## config.mk

```make
export PLATFORM = ihp-sg13g2
export DESIGN_NAME = attempt_tracker
export DESIGN_NICKNAME = d
export VERILOG_FILES = /design/src/rtl/attempt_tracker.sv
export SDC_FILE = /design/constraint.sdc
export NUM_CORES = 1
export LEC_CHECK = 0
export BUFFER_PORTS_ARGS = -buffer_cell sg13g2_buf_4
export CORE_UTILIZATION = 35
export DETAILED_ROUTE_END_ITERATION = 6
export GPL_ROUTABILITY_DRIVEN = 0
export GPL_TIMING_DRIVEN = 0
export REMOVE_ABC_BUFFERS = 1
export SYNTH_ARGS = -nofsm -noshare
export SYNTH_HDL_FRONTEND = slang
export SYNTH_SLANG_ARGS = --single-unit
```

## constraint.sdc

```tcl
create_clock -name clk -period 1.6 [get_ports clk]
set_input_delay 0.08 -clock clk [delete_from_list [all_inputs] [get_ports clk]]
set_output_delay 0.08 -clock clk [all_outputs]
set_load 0.005 [all_outputs]
```

## src/rtl/attempt_tracker.sv

```systemverilog
// rtl/attempt_tracker.sv - failed-attempt tracker with timed unlock, lockout and absence clear
module attempt_tracker #(
    parameter int ABSENT_CYCLES = 50_000_000,
    parameter int OPEN_CYCLES   = 150_000_000
) (
    input  logic       clk,
    input  logic       rst_n,
    input  logic       presence,
    input  logic       try_valid,
    input  logic       try_ok,
    output logic [1:0] attempts,
    output logic       unlock,
    output logic       locked
);

    localparam int AW = $clog2(ABSENT_CYCLES + 1);
    localparam int OW = $clog2(OPEN_CYCLES + 1);

    localparam logic [AW-1:0] ABSENT_SAT  = AW'(ABSENT_CYCLES);
    localparam logic [AW-1:0] ABSENT_TRIG = AW'(ABSENT_CYCLES - 1);
    localparam logic [OW-1:0] OPEN_LOAD   = OW'(OPEN_CYCLES);
    localparam logic [OW-1:0] OPEN_ONE    = OW'(1);

    typedef enum logic [1:0] {
        IDLE   = 2'd0,
        ARMED  = 2'd1,
        OPEN   = 2'd2,
        LOCKED = 2'd3
    } state_t;

    state_t          state;
    state_t          state_next;
    logic [1:0]      attempts_next;
    logic            unlock_next;
    logic            locked_next;
    logic [OW-1:0]   open_timer;
    logic [OW-1:0]   open_timer_next;
    logic [AW-1:0]   absent_cnt;
    logic            absent_timeout;

    // Fires once per absence: the counter saturates one past the trigger value,
    // so it cannot match again until presence clears it.
    assign absent_timeout = !presence && (absent_cnt == ABSENT_TRIG);

    // Consecutive-absence counter, cleared by presence, saturating at ABSENT_CYCLES
    always_ff @(posedge clk or negedge rst_n) begin
        if (!rst_n) begin
            absent_cnt <= '0;
        end else if (presence) begin
            absent_cnt <= '0;
        end else if (absent_cnt != ABSENT_SAT) begin
            absent_cnt <= absent_cnt + AW'(1);
        end
    end

    // State and registered outputs
    always_ff @(posedge clk or negedge rst_n) begin
        if (!rst_n) begin
            state      <= IDLE;
            attempts   <= 2'd0;
            unlock     <= 1'b0;
            locked     <= 1'b0;
            open_timer <= '0;
        end else begin
            state      <= state_next;
            attempts   <= attempts_next;
            unlock     <= unlock_next;
            locked     <= locked_next;
            open_timer <= open_timer_next;
        end
    end

    // Next-state and next-output decisions
    always_comb begin
        state_next      = state;
        attempts_next   = attempts;
        unlock_next     = unlock;
        locked_next     = locked;
        open_timer_next = open_timer;

        case (state)
            IDLE: begin
                attempts_next   = 2'd0;
                unlock_next     = 1'b0;
                locked_next     = 1'b0;
                open_timer_next = '0;
                if (presence) begin
                    state_next = ARMED;
                end
            end

            ARMED: begin
                unlock_next = 1'b0;
                locked_next = 1'b0;
                // Absence wins over a strobe in the same cycle so a walk-away
                // cannot be turned into an extra failure.
                if (absent_timeout) begin
                    state_next    = IDLE;
                    attempts_next = 2'd0;
                end else if (try_valid) begin
                    if (try_ok) begin
                        state_next      = OPEN;
                        attempts_next   = 2'd0;
                        unlock_next     = 1'b1;
                        open_timer_next = OPEN_LOAD;
                    end else if (attempts >= 2'd2) begin
                        state_next    = LOCKED;
                        attempts_next = 2'd3;
                        locked_next   = 1'b1;
                    end else begin
                        attempts_next = attempts + 2'd1;
                    end
                end
            end

            OPEN: begin
                attempts_next = 2'd0;
                locked_next   = 1'b0;
                // Timer counts OPEN_CYCLES..1 while unlock is visible; the
                // cycle holding 1 is the last one with unlock high.
                if (open_timer <= OPEN_ONE) begin
                    unlock_next     = 1'b0;
                    open_timer_next = '0;
                    state_next      = presence ? ARMED : IDLE;
                end else begin
                    unlock_next     = 1'b1;
                    open_timer_next = open_timer - OPEN_ONE;
                end
            end

            LOCKED: begin
                unlock_next   = 1'b0;
                attempts_next = 2'd3;
                locked_next   = 1'b1;
                // Only a completed absence releases a lockout; codes are ignored.
                if (absent_timeout) begin
                    state_next    = IDLE;
                    attempts_next = 2'd0;
                    locked_next   = 1'b0;
                end
            end

            default: begin
                state_next      = IDLE;
                attempts_next   = 2'd0;
                unlock_next     = 1'b0;
                locked_next     = 1'b0;
                open_timer_next = '0;
            end
        endcase
    end

endmodule

```

==> results of run 1 <==
-- cell usage after synthesis --
cell type / instances / area [sq um]
dfrbpq_1: 60 / 2939
nor2_1: 46 / 333.8
o21ai_1: 29 / 263.1
nand2_1: 22 / 159.7
nand3_1: 17 / 154.2
xor2_1: 16 / 232.2
a21o_1: 13 / 165.1
inv_1: 12 / 65.32
nor4_1: 12 / 130.6
nor3_1: 11 / 99.79
a21oi_1: 10 / 90.72
nor2b_1: 10 / 90.72
xnor2_1: 10 / 145.2
buf_1: 9 / 65.32
nand4_1: 9 / 97.98
or2_1: 9 / 81.65
nand2b_1: 8 / 72.58
a22oi_1: 6 / 65.09
and2_1: 4 / 36.29
and4_1: 4 / 58.06
mux2_1: 4 / 72.58
and3_1: 3 / 38.10
buf_2: 3 / 27.22
or4_1: 3 / 43.55
nor3_2: 2 / 32.66
nor4_2: 2 / 43.55
a221oi_1: 1 / 14.52
nand3b_1: 1 / 12.70
-- per-layer routing --
metal	GRT usage	share of wire	up-vias
Metal4	0	0.029	5
Metal5	0	0.0031	-
Metal1	-	-	1323
Metal3	0.07440	0.42	62
Metal2	0.1436	0.55	1180
-- cell usage in the layout (no fill, tap or decap), drive strengths merged, types with 9 or more instances in the layout --
cell type,Yosys,final
nand3,17,17
xnor2,10,10
a21o,13,13
nor2,46,46
dfrbpq,60,60
o21ai,29,29
buf,12,61
inv,12,16
nor2b,10,10
nor4,14,14
or2,9,9
a21oi,10,10
nand2,22,22
xor2,16,16
nand4,9,9
nor3,13,13
-- power groups by stage --
stage          sequential (uW)  clock, uW  combinational, uW
3_5_place_dp              2010          0               54.3
5_1_grt                   1990       1280               61.1
6_report                  1990       1190               54.6
2_1_floorplan             2010          0               11.3
3_3_place_gp              2010          0               44.1
4_1_cts                   1990       1210               56.2
-- registers in the layout, indices dropped and copies added, names as in the netlist --
| signal | count |
|---|---|
| locked | 1 |
| open_timer | 28 |
| absent_cnt | 26 |
| state | 2 |
| attempts | 2 |
| unlock | 1 |
-- final cells by class --
class / count / share of cell area
flip-flops and latches: 60 / 0.4561
multi-input cells: 252 / 0.4026
repair buffers: 46 / 0.06700
clock buffers: 17 / 0.06081
inverters: 12 / 0.01014
clock inverters: 4 / 0.003378
-- cell families after synthesis --
| kind of cell | after synthesis | synth area share |
|---|---|---|
| flops | 60 | 0.5219 |
| mux | 4 | 0.01289 |
| compound gates | 59 | 0.1063 |
| simple gates | 163 | 0.2639 |
| buf+inv | 24 | 0.02803 |
| xor+xnor | 26 | 0.06701 |
-- what timing repair did --
action                                  in CTS  in global routing
hold buffers                                 2                  0
pin swaps                                    0                  2
endpoints found under the setup margin      24                 31
gates resized for setup                      4                 12
setup buffers                                3                  5
endpoints found under the hold margin        2                  0
-- tightest hold or removal path: cells and delay by family --
kind                   cells  cell delay [ns]
buffers and inverters      2             0.17
AND/OR/NAND/NOR            1             0.06
-- through the flow --
step                hold WS (ns)  utilization
floorplan                 0.1359            -
global placement          0.2889       0.3591
detailed placement        0.2940       0.3725
CTS                     0.008965       0.4033
global route             0.01043       0.4093
finish                   0.01510       0.4093
-- worst min-delay path by stage --
stage | slack (ns) | to | cells after the start
2_1_floorplan | 0.14 | absent_cnt[10] | 1
3_3_place_gp | 0.29 | open_timer[27] | 2
3_5_place_dp | 0.29 | locked | 3
4_1_cts | 0.009 | attempts[0] | 4
5_1_grt | 0.01 | attempts[0] | 4
6_report | 0.02 | absent_cnt[25] | 3
==> summary.txt, run 1 <==
Die
  • Die Height: 161.9 microns
  • Total die area: 26,200 sq um
  • Num tapcells: 0
  • Initial core utilization: 0.3576
  • Core footprint: 15,750 sq um
  • # IOs: 9
  • Die width: 161.9 microns
  • Core Rows: 33

Route
  • Avg WL per Cell: 24.08 microns
  • Routed wl Metal4: 272 microns
  • Drt pass-1 iters: 4
  • Final WL: 9417 microns
  • Initial drt markers: 117
  • WL Metal3: 3938 microns
  • Via count: 2,570
  • Via density: 6.573
  • WL Metal2: 5176 microns
  • Post-DRT Antenna Nets: 0
  • DRC Markers: 0

Global route
  • All-Layer GR Usage: 0.05244
  • Vias in the first global route: 2,578
  • First-pass GRT wire length: 15,830 microns
  • Grt total ovfl: 0
  • Largest net degree at the start of global routing: 17
  • Initial antenna violation count: 0

Power
  • Clock share of power: 0.367
  • Seq pwr share: 0.616
  • P_leak: 0.6133 uW
  • Switching Fraction: 0.1456
  • Pwr per Cell Area: 501.9 nW/um^2
  • Design Power: 3235 uW
  • Net Sw Power: 470.9 uW
  • Worst vdd ir: 0.005374 V
  • Logic pwr share: 0.017
  • Cell Int Power: 2763 uW

Worst setup path
  • Crit path max fanout: 8
  • Reg2Reg Setup Slack: 0.1 ns
  • Arrival time at the worst endpoint: 1.72 ns
  • Worst path top cell family by delay: simple AND/OR/NAND/NOR gates
  • Path length in cells of the critical path: 7
  • RR Endpoint: open_timer[26]
  • R2R depth: 7
  • Most used cell, CP: nand4_1
  • Critical Path Source: absent_cnt[0]
  • Crit Reg-Reg Startpoint: absent_cnt[0]
  • Buf/Inv on CP: 1
  • Worst Path Class, Setup: reg2reg
  • Critical path startpoint category: register
  • CP endpoint: open_timer[26]
  • CP max-delay cell: dfrbpq_1
  • Crit. End Element: register
  • Slowest stage delay, CP: 0.24 ns
  • CP Cell Sequence: nand4_1, nor3_1, nand4_1, a21o_1, buf_4, o21ai_1, mux2_1
  • Required time of the worst setup path: 1.81 ns

Finish
  • Fill count: 963
  • Share of cells above drive strength 1: 0.1176
  • Fin cells: 391
  • Area Overhead vs Synth: 14.43%
  • Diode count: 0
  • Area of the multi-input gates: 2595 sq um
  • Final nets: 394
  • Post-route cell area: 6445 sq um
  • FF/Latch Area: 2939 sq um

Clocking
  • Clock Root Buffer: buf_4
  • Cts bufs inserted: 17
  • H-Tree Depth: 4
  • Skew-Pair Late Insertion Delay: 0.33 ns
  • CTS Sinks: 60
  • Worst-case clock buffer depth: 2
  • Clock-pin slew on the worst setup and hold paths: 0.03 ns
  • CTS tree: done

Placed design
  • DP Worst Slack: -0.2368 ns
  • Dpl hpwl: 6591 microns
  • PortBufs: 8
  • Cells after DPL: 361
  • Placed cell areas: 5866 sq um

Logic synthesis
  • Netlist cell types: 28
  • #FFs+latches synth: 60
  • Seq/Total Area, Yosys: 0.5219
  • Synth Area per Inst: 16.76 sq um
  • Gate Count Post-Synth: 336
  • Post-Syn Area: 5632 sq um
  • YS warnings: 1

Run status
  • Failing checks: fanout limit
  • Status: finished, violations left

STA
  • TNS Setup: 0 ns
  • Final WS setup: 0.09548 ns
  • Tcrit/Tclk final: 0.9403
  • Final Hold Fails: 0
  • Skew final: 0.004122 ns
  • Slew of the pin with the lowest slew margin: 0.2697 ns
  • Max Freq: 0.6647 GHz
  • Max-slew violation count: 0
  • Max-fanout violation count: 1
  • Post-layout minimum cycle time: 1.505 ns
  • Final setup viols: 0
  • RSZ-0062 raised after global routing: true
  • Max-slew headroom: 0.8924

Hold path
  • Hold Startpoint: presence
  • Hold Crit Class: in2reg

Job
  • Max-cap viol count: 0
(Power assumes the default switching activity.)
==> run 2: changes to the inputs <==
- CORE_UTILIZATION: 35 -> 45
- PLACE_DENSITY: default -> 0.65
- clock period: 1.6 -> 1.3 ns (I/O delays scaled with it)
==> summary.txt, run 2 (synthesis gave the netlist of run 1 again) <==
Run status
  • Status: finished, violations left
  • Failing checks: fanout limit, setup timing

STA
  • Max Freq: 0.7215 GHz (+8.6%)
  • Final Hold Fails: 0 (unchanged)
  • Hold slack: 0.1200 ns (+0.1049 ns)
  • TNS Setup: -1.349 ns (-1.349 ns)
  • Max-slew headroom: 0.9069 (+0.01443)
  • Final setup viols: 27 (+27)
  • Max-fanout violation count: 1 (unchanged)
  • Final WS setup: -0.08594 ns (-0.1814 ns)
  • Tcrit/Tclk final: 1.066 (+0.1258)
  • Max-slew violation count: 0 (unchanged)
  • Post-layout minimum cycle time: 1.386 ns (-0.1186 ns)
  • RSZ-0062 raised after global routing: true
  • Slew of the pin with the lowest slew margin: 0.2335 ns (-0.03619 ns)
  • Skew final: 0.004519 ns (+0.0003976 ns)

Power
  • P_leak: 0.3570 uW (-42%)
  • Pwr per Cell Area: 540.2 nW/um^2 (+7.6%)
  • Worst vdd ir: 0.006829 V (+27%)

Clocking
  • CTS tree: done
  • Clock-pin slew on the worst setup and hold paths: 0.03 ns (about the same)
  • H-Tree Depth: 4 (unchanged)
  • Clock Root Buffer: buf_4
  • CTS Sinks: 60 (unchanged)
  • Cts bufs inserted: 17 (unchanged)
  • Skew-Pair Late Insertion Delay: 0.33 ns (about the same)
  • Worst-case clock buffer depth: 2 (unchanged)

Worst setup path
  • Required time of the worst setup path: 1.52 ns (-0.29 ns)
  • CP max-delay cell: nor4_2
  • CP Cell Sequence: nor4_2, nand4_1, o21ai_1, buf_2, buf_8, buf_16, nand2b_1, nand2_1, mux2_1
  • Path length in cells of the critical path: 9 (+2)
  • Worst path top cell family by delay: simple AND/OR/NAND/NOR gates
  • Slowest stage delay, CP: 0.23 ns (about the same)
  • Critical path startpoint category: register
  • R2R depth: 9 (+2)
  • Crit path max fanout: 8 (unchanged)
  • Buf/Inv on CP: 3 (+2)
  • Crit. End Element: register
  • Arrival time at the worst endpoint: 1.60 ns (-0.12 ns)
  • Worst Path Class, Setup: reg2reg

Job
  • Max-cap viol count: 0 (unchanged)

Finish
  • Post-layout util: 0.6069 (+0.1976)
  • Fin cells: 460 (+18%)
  • Final nets: 463 (+18%)
  • Most common cell after layout, fill and taps aside: buf_1
  • Max reg flops: 28 (unchanged)
  • Diode count: 0 (unchanged)
  • Share of cells above drive strength 1: 0.2326 (+0.1150)
  • Largest Register: open_timer
  • Top Registers: open_timer: 28 flops, absent_cnt: 26 flops
  • Area Overhead vs Synth: 31.54%
  • Most frequent cells in the layout: 78 x buf_1, 43 x nor2_1, 40 x dfrbpq_1

Die
  • Die width: 146.9 microns (-9.3%)
  • Num tapcells: 0 (unchanged)
  • Core footprint: 12,210 sq um (-22%)
  • Total die area: 21,570 sq um (-18%)
  • Initial core utilization: 0.4614 (+0.1037)
  • # IOs: 9 (unchanged)
  • Die Height: 146.9 microns (-9.3%)
  • Core Rows: 29 (-12%)

Route
  • WL Metal3: 4396 microns (+12%)
  • Final WL: 10,810 microns (+15%)
  • Initial drt markers: 194 (+66%)
  • DRC Markers: 0 (unchanged)
  • Post-DRT Antenna Nets: 0 (unchanged)
  • Via density: 6.263 (-4.7%)
  • Avg WL per Cell: 23.50 microns (-2.4%)
  • Drt pass-1 iters: 4 (unchanged)
  • Routed wl Metal4: 734 microns (+170%)
  • WL Metal2: 5678 microns (+9.7%)
  • Via count: 2,881 (+12%)

Global route
  • Vias in the first global route: 2,854 (+11%)
  • First-pass GRT wire length: 17,360 microns (+9.7%)
  • Initial antenna violation count: 0 (unchanged)
  • Grt total ovfl: 0 (unchanged)
  • All-Layer GR Usage: 0.07061 (+0.01816)
  • Largest net degree at the start of global routing: 17 (unchanged)

Hold path
  • Hold Crit Class: in2async

Placed design
  • Dpl hpwl: 6639 microns (+0.74%)
  • Cells after DPL: 362 (+0.28%)
  • PortBufs: 8 (unchanged)
[run 2: changes by cell type in the layout (fill, tap and decap cells not counted), moves of 4 or more]
| cell | delta |
|---|---|
| nor3_1 | -4 |
| buf_1 | +51 |
| nand2_2 | +4 |
| buf_8 | +10 |
| nand2_1 | -4 |
| dfrbpq_2 | +20 |
| a21oi_2 | +4 |
| dfrbpq_1 | -20 |
| nor3_2 | +4 |
| a21oi_1 | -4 |
[run 2: cell type report]
type / count / area, sq um
Fill cell: 601 / 4799
Inverter: 12 / 65.32
Clock inverter: 4 / 21.77
Timing Repair Buffer: 115 / 1234
Clock buffer: 17 / 391.9
Multi-Input combinational cell: 252 / 2720
Sequential cell: 60 / 2976
[run 2: path summary, 6_finish.rpt]
check                                    start             end  slack (ns)
worst max-delay path             open_timer[9]  open_timer[18]       -0.09
worst min-delay path                     rst_n  absent_cnt[25]        0.12
worst max register to register   open_timer[9]  open_timer[18]       -0.09
worst min register to register  open_timer[22]  open_timer[22]        0.31
max in group asynchronous                rst_n  absent_cnt[15]        0.60
min in group clk                      presence   absent_cnt[7]        0.16
[run 2: through the flow]
| step | worst slack (ns) | power (uW) | area [sq um] |
|---|---|---|---|
| 5_1_grt | -0.1758 | 4137 | 7408 |
| 4_1_cts | -0.04711 | 4021 | 6956 |
| 3_5_place_dp | -0.4992 | 2542 | 5873 |
| 2_1_floorplan | -0.8165 | 2487 | 5539 |
| 6_report | -0.08594 | 4002 | 7408 |
| 3_3_place_gp | -1.527 | 2528 | 5655 |
[run 2: power by group]
group          switching, uW  internal (uW)  total (uW)
logic                   50.1           31.3        81.5
clock network            530            934        1460
registers               6.41           2450        2460
[run 2: worst reg2reg max path, stage by stage (launching register included)]
cell	delay (ns)
dfrbpq_2	0.20
nor4_2	0.23
nand4_1	0.20
o21ai_1	0.13
buf_2	0.13
buf_8	0.09
buf_16	0.07
nand2b_1	0.07
nand2_1	0.05
mux2_1	0.11
[run 2: metal layers]
| layer | vias to the layer above | GRT usage | share of wire |
|---|---|---|---|
| Metal1 | 1474 | - | - |
| Metal2 | 1296 | 0.1909 | 0.53 |
| Metal3 | 111 | 0.1019 | 0.41 |
| Metal4 | 0 | 0.0006435 | 0.068 |
| Metal5 | - | 0 | 0 |
[run 2: repair_timing]
| action | CTS | global route |
|---|---|---|
| pin swaps | 27 | 46 |
| endpoints found under the hold margin | 3 | 0 |
| resized for setup | 60 | 41 |
| setup buffers | 41 | 35 |
| hold buffers | 4 | 0 |
| endpoints found under the setup margin | 42 | 41 |
==> run 3: changes to the inputs <==
- CORE_ASPECT_RATIO: default -> 1.5
==> summary.txt, run 3 (synthesis gave the netlist of run 1 again) <==
Run status
  • Status: finished, violations left
  • Failing checks: fanout limit, setup timing

Clocking
  • H-Tree Depth: 4 (unchanged)
  • Skew-Pair Late Insertion Delay: 0.33 ns (about the same)
  • Worst-case clock buffer depth: 2 (unchanged)
  • CTS tree: done
  • CTS Sinks: 60 (unchanged)
  • Clock-pin slew on the worst setup and hold paths: 0.03 ns (about the same)
  • Clock Root Buffer: buf_4
  • Cts bufs inserted: 17 (unchanged)

Route
  • Final WL: 10,690 microns (-1.1%)
  • Via density: 6.313 (+0.79%)
  • Avg WL per Cell: 23.85 microns (+1.5%)
  • Routed wl Metal4: 344 microns (-53%)
  • Drt pass-1 iters: 4 (unchanged)
  • DRC Markers: 0 (unchanged)
  • Via count: 2,828 (-1.8%)
  • Initial drt markers: 174 (-10%)
  • WL Metal2: 6368 microns (+12%)
  • Post-DRT Antenna Nets: 0 (unchanged)
  • WL Metal3: 3972 microns (-9.6%)

Die
  • Core Rows: 35 (+21%)
  • Initial core utilization: 0.4692 (+0.007881)
  • Die Height: 172.0 microns (+17%)
  • Core footprint: 12,000 sq um (-1.7%)
  • # IOs: 9 (unchanged)
  • Total die area: 21,730 sq um (+0.75%)
  • Die width: 126.3 microns (-14%)
  • Num tapcells: 0 (unchanged)

Global route
  • Largest net degree at the start of global routing: 17 (unchanged)
  • Grt total ovfl: 0 (unchanged)
  • Vias in the first global route: 2,689 (-5.8%)
  • All-Layer GR Usage: 0.07026 (-0.0003490)
  • Initial antenna violation count: 0 (unchanged)
  • First-pass GRT wire length: 16,800 microns (-3.2%)

STA
  • Final Hold Fails: 0 (unchanged)
  • Post-layout minimum cycle time: 1.370 ns (-0.01562 ns)
  • Max Freq: 0.7298 GHz (+1.1%)
  • Max-slew headroom: 0.8986 (-0.008220)
  • Final setup viols: 21 (-22%)
  • Max-slew violation count: 0 (unchanged)
  • Final WS setup: -0.07033 ns (+0.01562 ns)
  • Tcrit/Tclk final: 1.054 (-0.01201)
  • Skew final: 0.004093 ns (-0.0004266 ns)
  • Max-fanout violation count: 1 (unchanged)
  • Slew of the pin with the lowest slew margin: 0.2541 ns (+0.02061 ns)
  • RSZ-0062 raised after global routing: true

Hold path
  • Hold Crit Class: in2reg
  • Hold path depth: 3

Worst setup path
  • CP Cell Sequence: nor4_2, buf_1, nand4_1, o21ai_1, buf_2, buf_8, nand2b_1, nand2_1, mux2_1
  • Required time of the worst setup path: 1.52 ns (about the same)
  • Critical path startpoint category: register
  • Slowest stage delay, CP: 0.19 ns (-0.04 ns)
  • Crit path max fanout: 8 (unchanged)
  • Path length in cells of the critical path: 9 (unchanged)
  • Buf/Inv on CP: 3 (unchanged)
  • CP max-delay cell: dfrbpq_2
  • Worst Path Class, Setup: reg2reg
  • R2R depth: 9 (unchanged)
  • Worst path top cell family by delay: simple AND/OR/NAND/NOR gates
  • Crit. End Element: register
  • Arrival time at the worst endpoint: 1.59 ns (about the same)

Power
  • Seq pwr share: 0.613 (about the same)
  • Cell Int Power: 3414 uW (about the same)
  • Clock share of power: 0.367 (about the same)
  • P_leak: 0.3447 uW (-3.4%)
  • Switching Fraction: 0.1478 (+0.001251)
  • Pwr per Cell Area: 552.8 nW/um^2 (+2.3%)
  • Worst vdd ir: 0.007569 V (+11%)
  • Net Sw Power: 592.4 uW (+0.98%)
  • Logic pwr share: 0.020 (about the same)
  • Design Power: 4007 uW (+0.13%)

Placed design
  • Cells after DPL: 359 (-0.83%)
  • PortBufs: 8 (unchanged)
  • Dpl hpwl: 6749 microns (+1.6%)
  • Placed cell areas: 5851 sq um (-0.37%)
  • DP Worst Slack: -0.5525 ns (-0.05331 ns)

Finish
  • Fin cells: 448 (-2.6%)
  • Final nets: 451 (-2.6%)
  • Most frequent cells in the layout: 67 x buf_1, 41 x nor2_1, 34 x dfrbpq_1
  • Share of cells above drive strength 1: 0.2522 (+0.01962)
  • Area Overhead vs Synth: 28.70%
  • Most common cell after layout, fill and taps aside: buf_1
  • Top Registers: open_timer: 28 flops, absent_cnt: 26 flops
  • Post-layout util: 0.6039 (-0.002937)
  • Largest Register: open_timer
  • Post-route cell area: 7249 sq um (-2.2%)
  • Diode count: 0 (unchanged)
  • Max reg flops: 28 (unchanged)

Job
  • Max-cap viol count: 0 (unchanged)
## run 3: cell types whose count changed in the layout (fill, tap and decap cells not counted), sizes merged
cell | previous run | this run
buf | 128 | 117
dlygate4sd3 | 4 | 3
## run 3: final cells by class
| cell class | count | area [sq um] |
|---|---|---|
| fill | 619 | 4754 |
| clock inverter | 4 | 21.77 |
| multi-input combinational | 252 | 2705 |
| clock buffer | 17 | 391.9 |
| timing repair buffer | 103 | 1076 |
| inverter | 12 | 67.13 |
| sequential | 60 | 2987 |
## run 3: worst paths after layout
path	startpoint	endpoint	slack, ns
setup / recovery	open_timer[5]	open_timer[18]	-0.07
hold / removal	presence	absent_cnt[10]	0.05
setup reg to reg	open_timer[5]	open_timer[18]	-0.07
hold reg to reg	open_timer[27]	open_timer[27]	0.32
max in group asynchronous	rst_n	absent_cnt[10]	0.56
min in group asynchronous	rst_n	open_timer[20]	0.22
## run 3: metrics by stage
stage	hold WS (ns)	TNS, ns
floorplan	0.1209	-21.75
global placement	0.2727	-45.27
detailed placement	0.2819	-13.74
CTS	0.02426	-0.01669
global route	0.03836	-3.157
finish	0.04980	-0.6597
## run 3: power groups by stage
stage | logic (uW) | registers [uW] | clock network, uW
floorplan | 13.9 | 2470 | 0
global placement | 53.9 | 2470 | 0
detailed placement | 66.0 | 2470 | 0
CTS | 76.7 | 2460 | 1490
global route | 89.0 | 2460 | 1580
finish | 81.1 | 2460 | 1470
## run 3: metal layers
| layer | global-route usage | part of all wire | vias to the layer above |
|---|---|---|---|
| Metal5 | 0 | 0 | - |
| Metal4 | 0 | 0.032 | 0 |
| Metal3 | 0.09140 | 0.37 | 69 |
| Metal2 | 0.2042 | 0.60 | 1313 |
| Metal1 | - | - | 1446 |
## run 3: timing repair
| item | 4_1_cts | 5_1_grt |
|---|---|---|
| hold buffers | 3 | 0 |
| gates resized for setup | 55 | 42 |
| setup endpoints to repair | 43 | 41 |
| pin swaps | 24 | 41 |
| endpoints found under the hold margin | 3 | 0 |
| setup buffers | 37 | 31 |
## run 3: tightest hold or removal path: cells and delay by family
kind / cells / cell delay, ns
buf+inv: 2 / 0.21
simple gates: 1 / 0.06
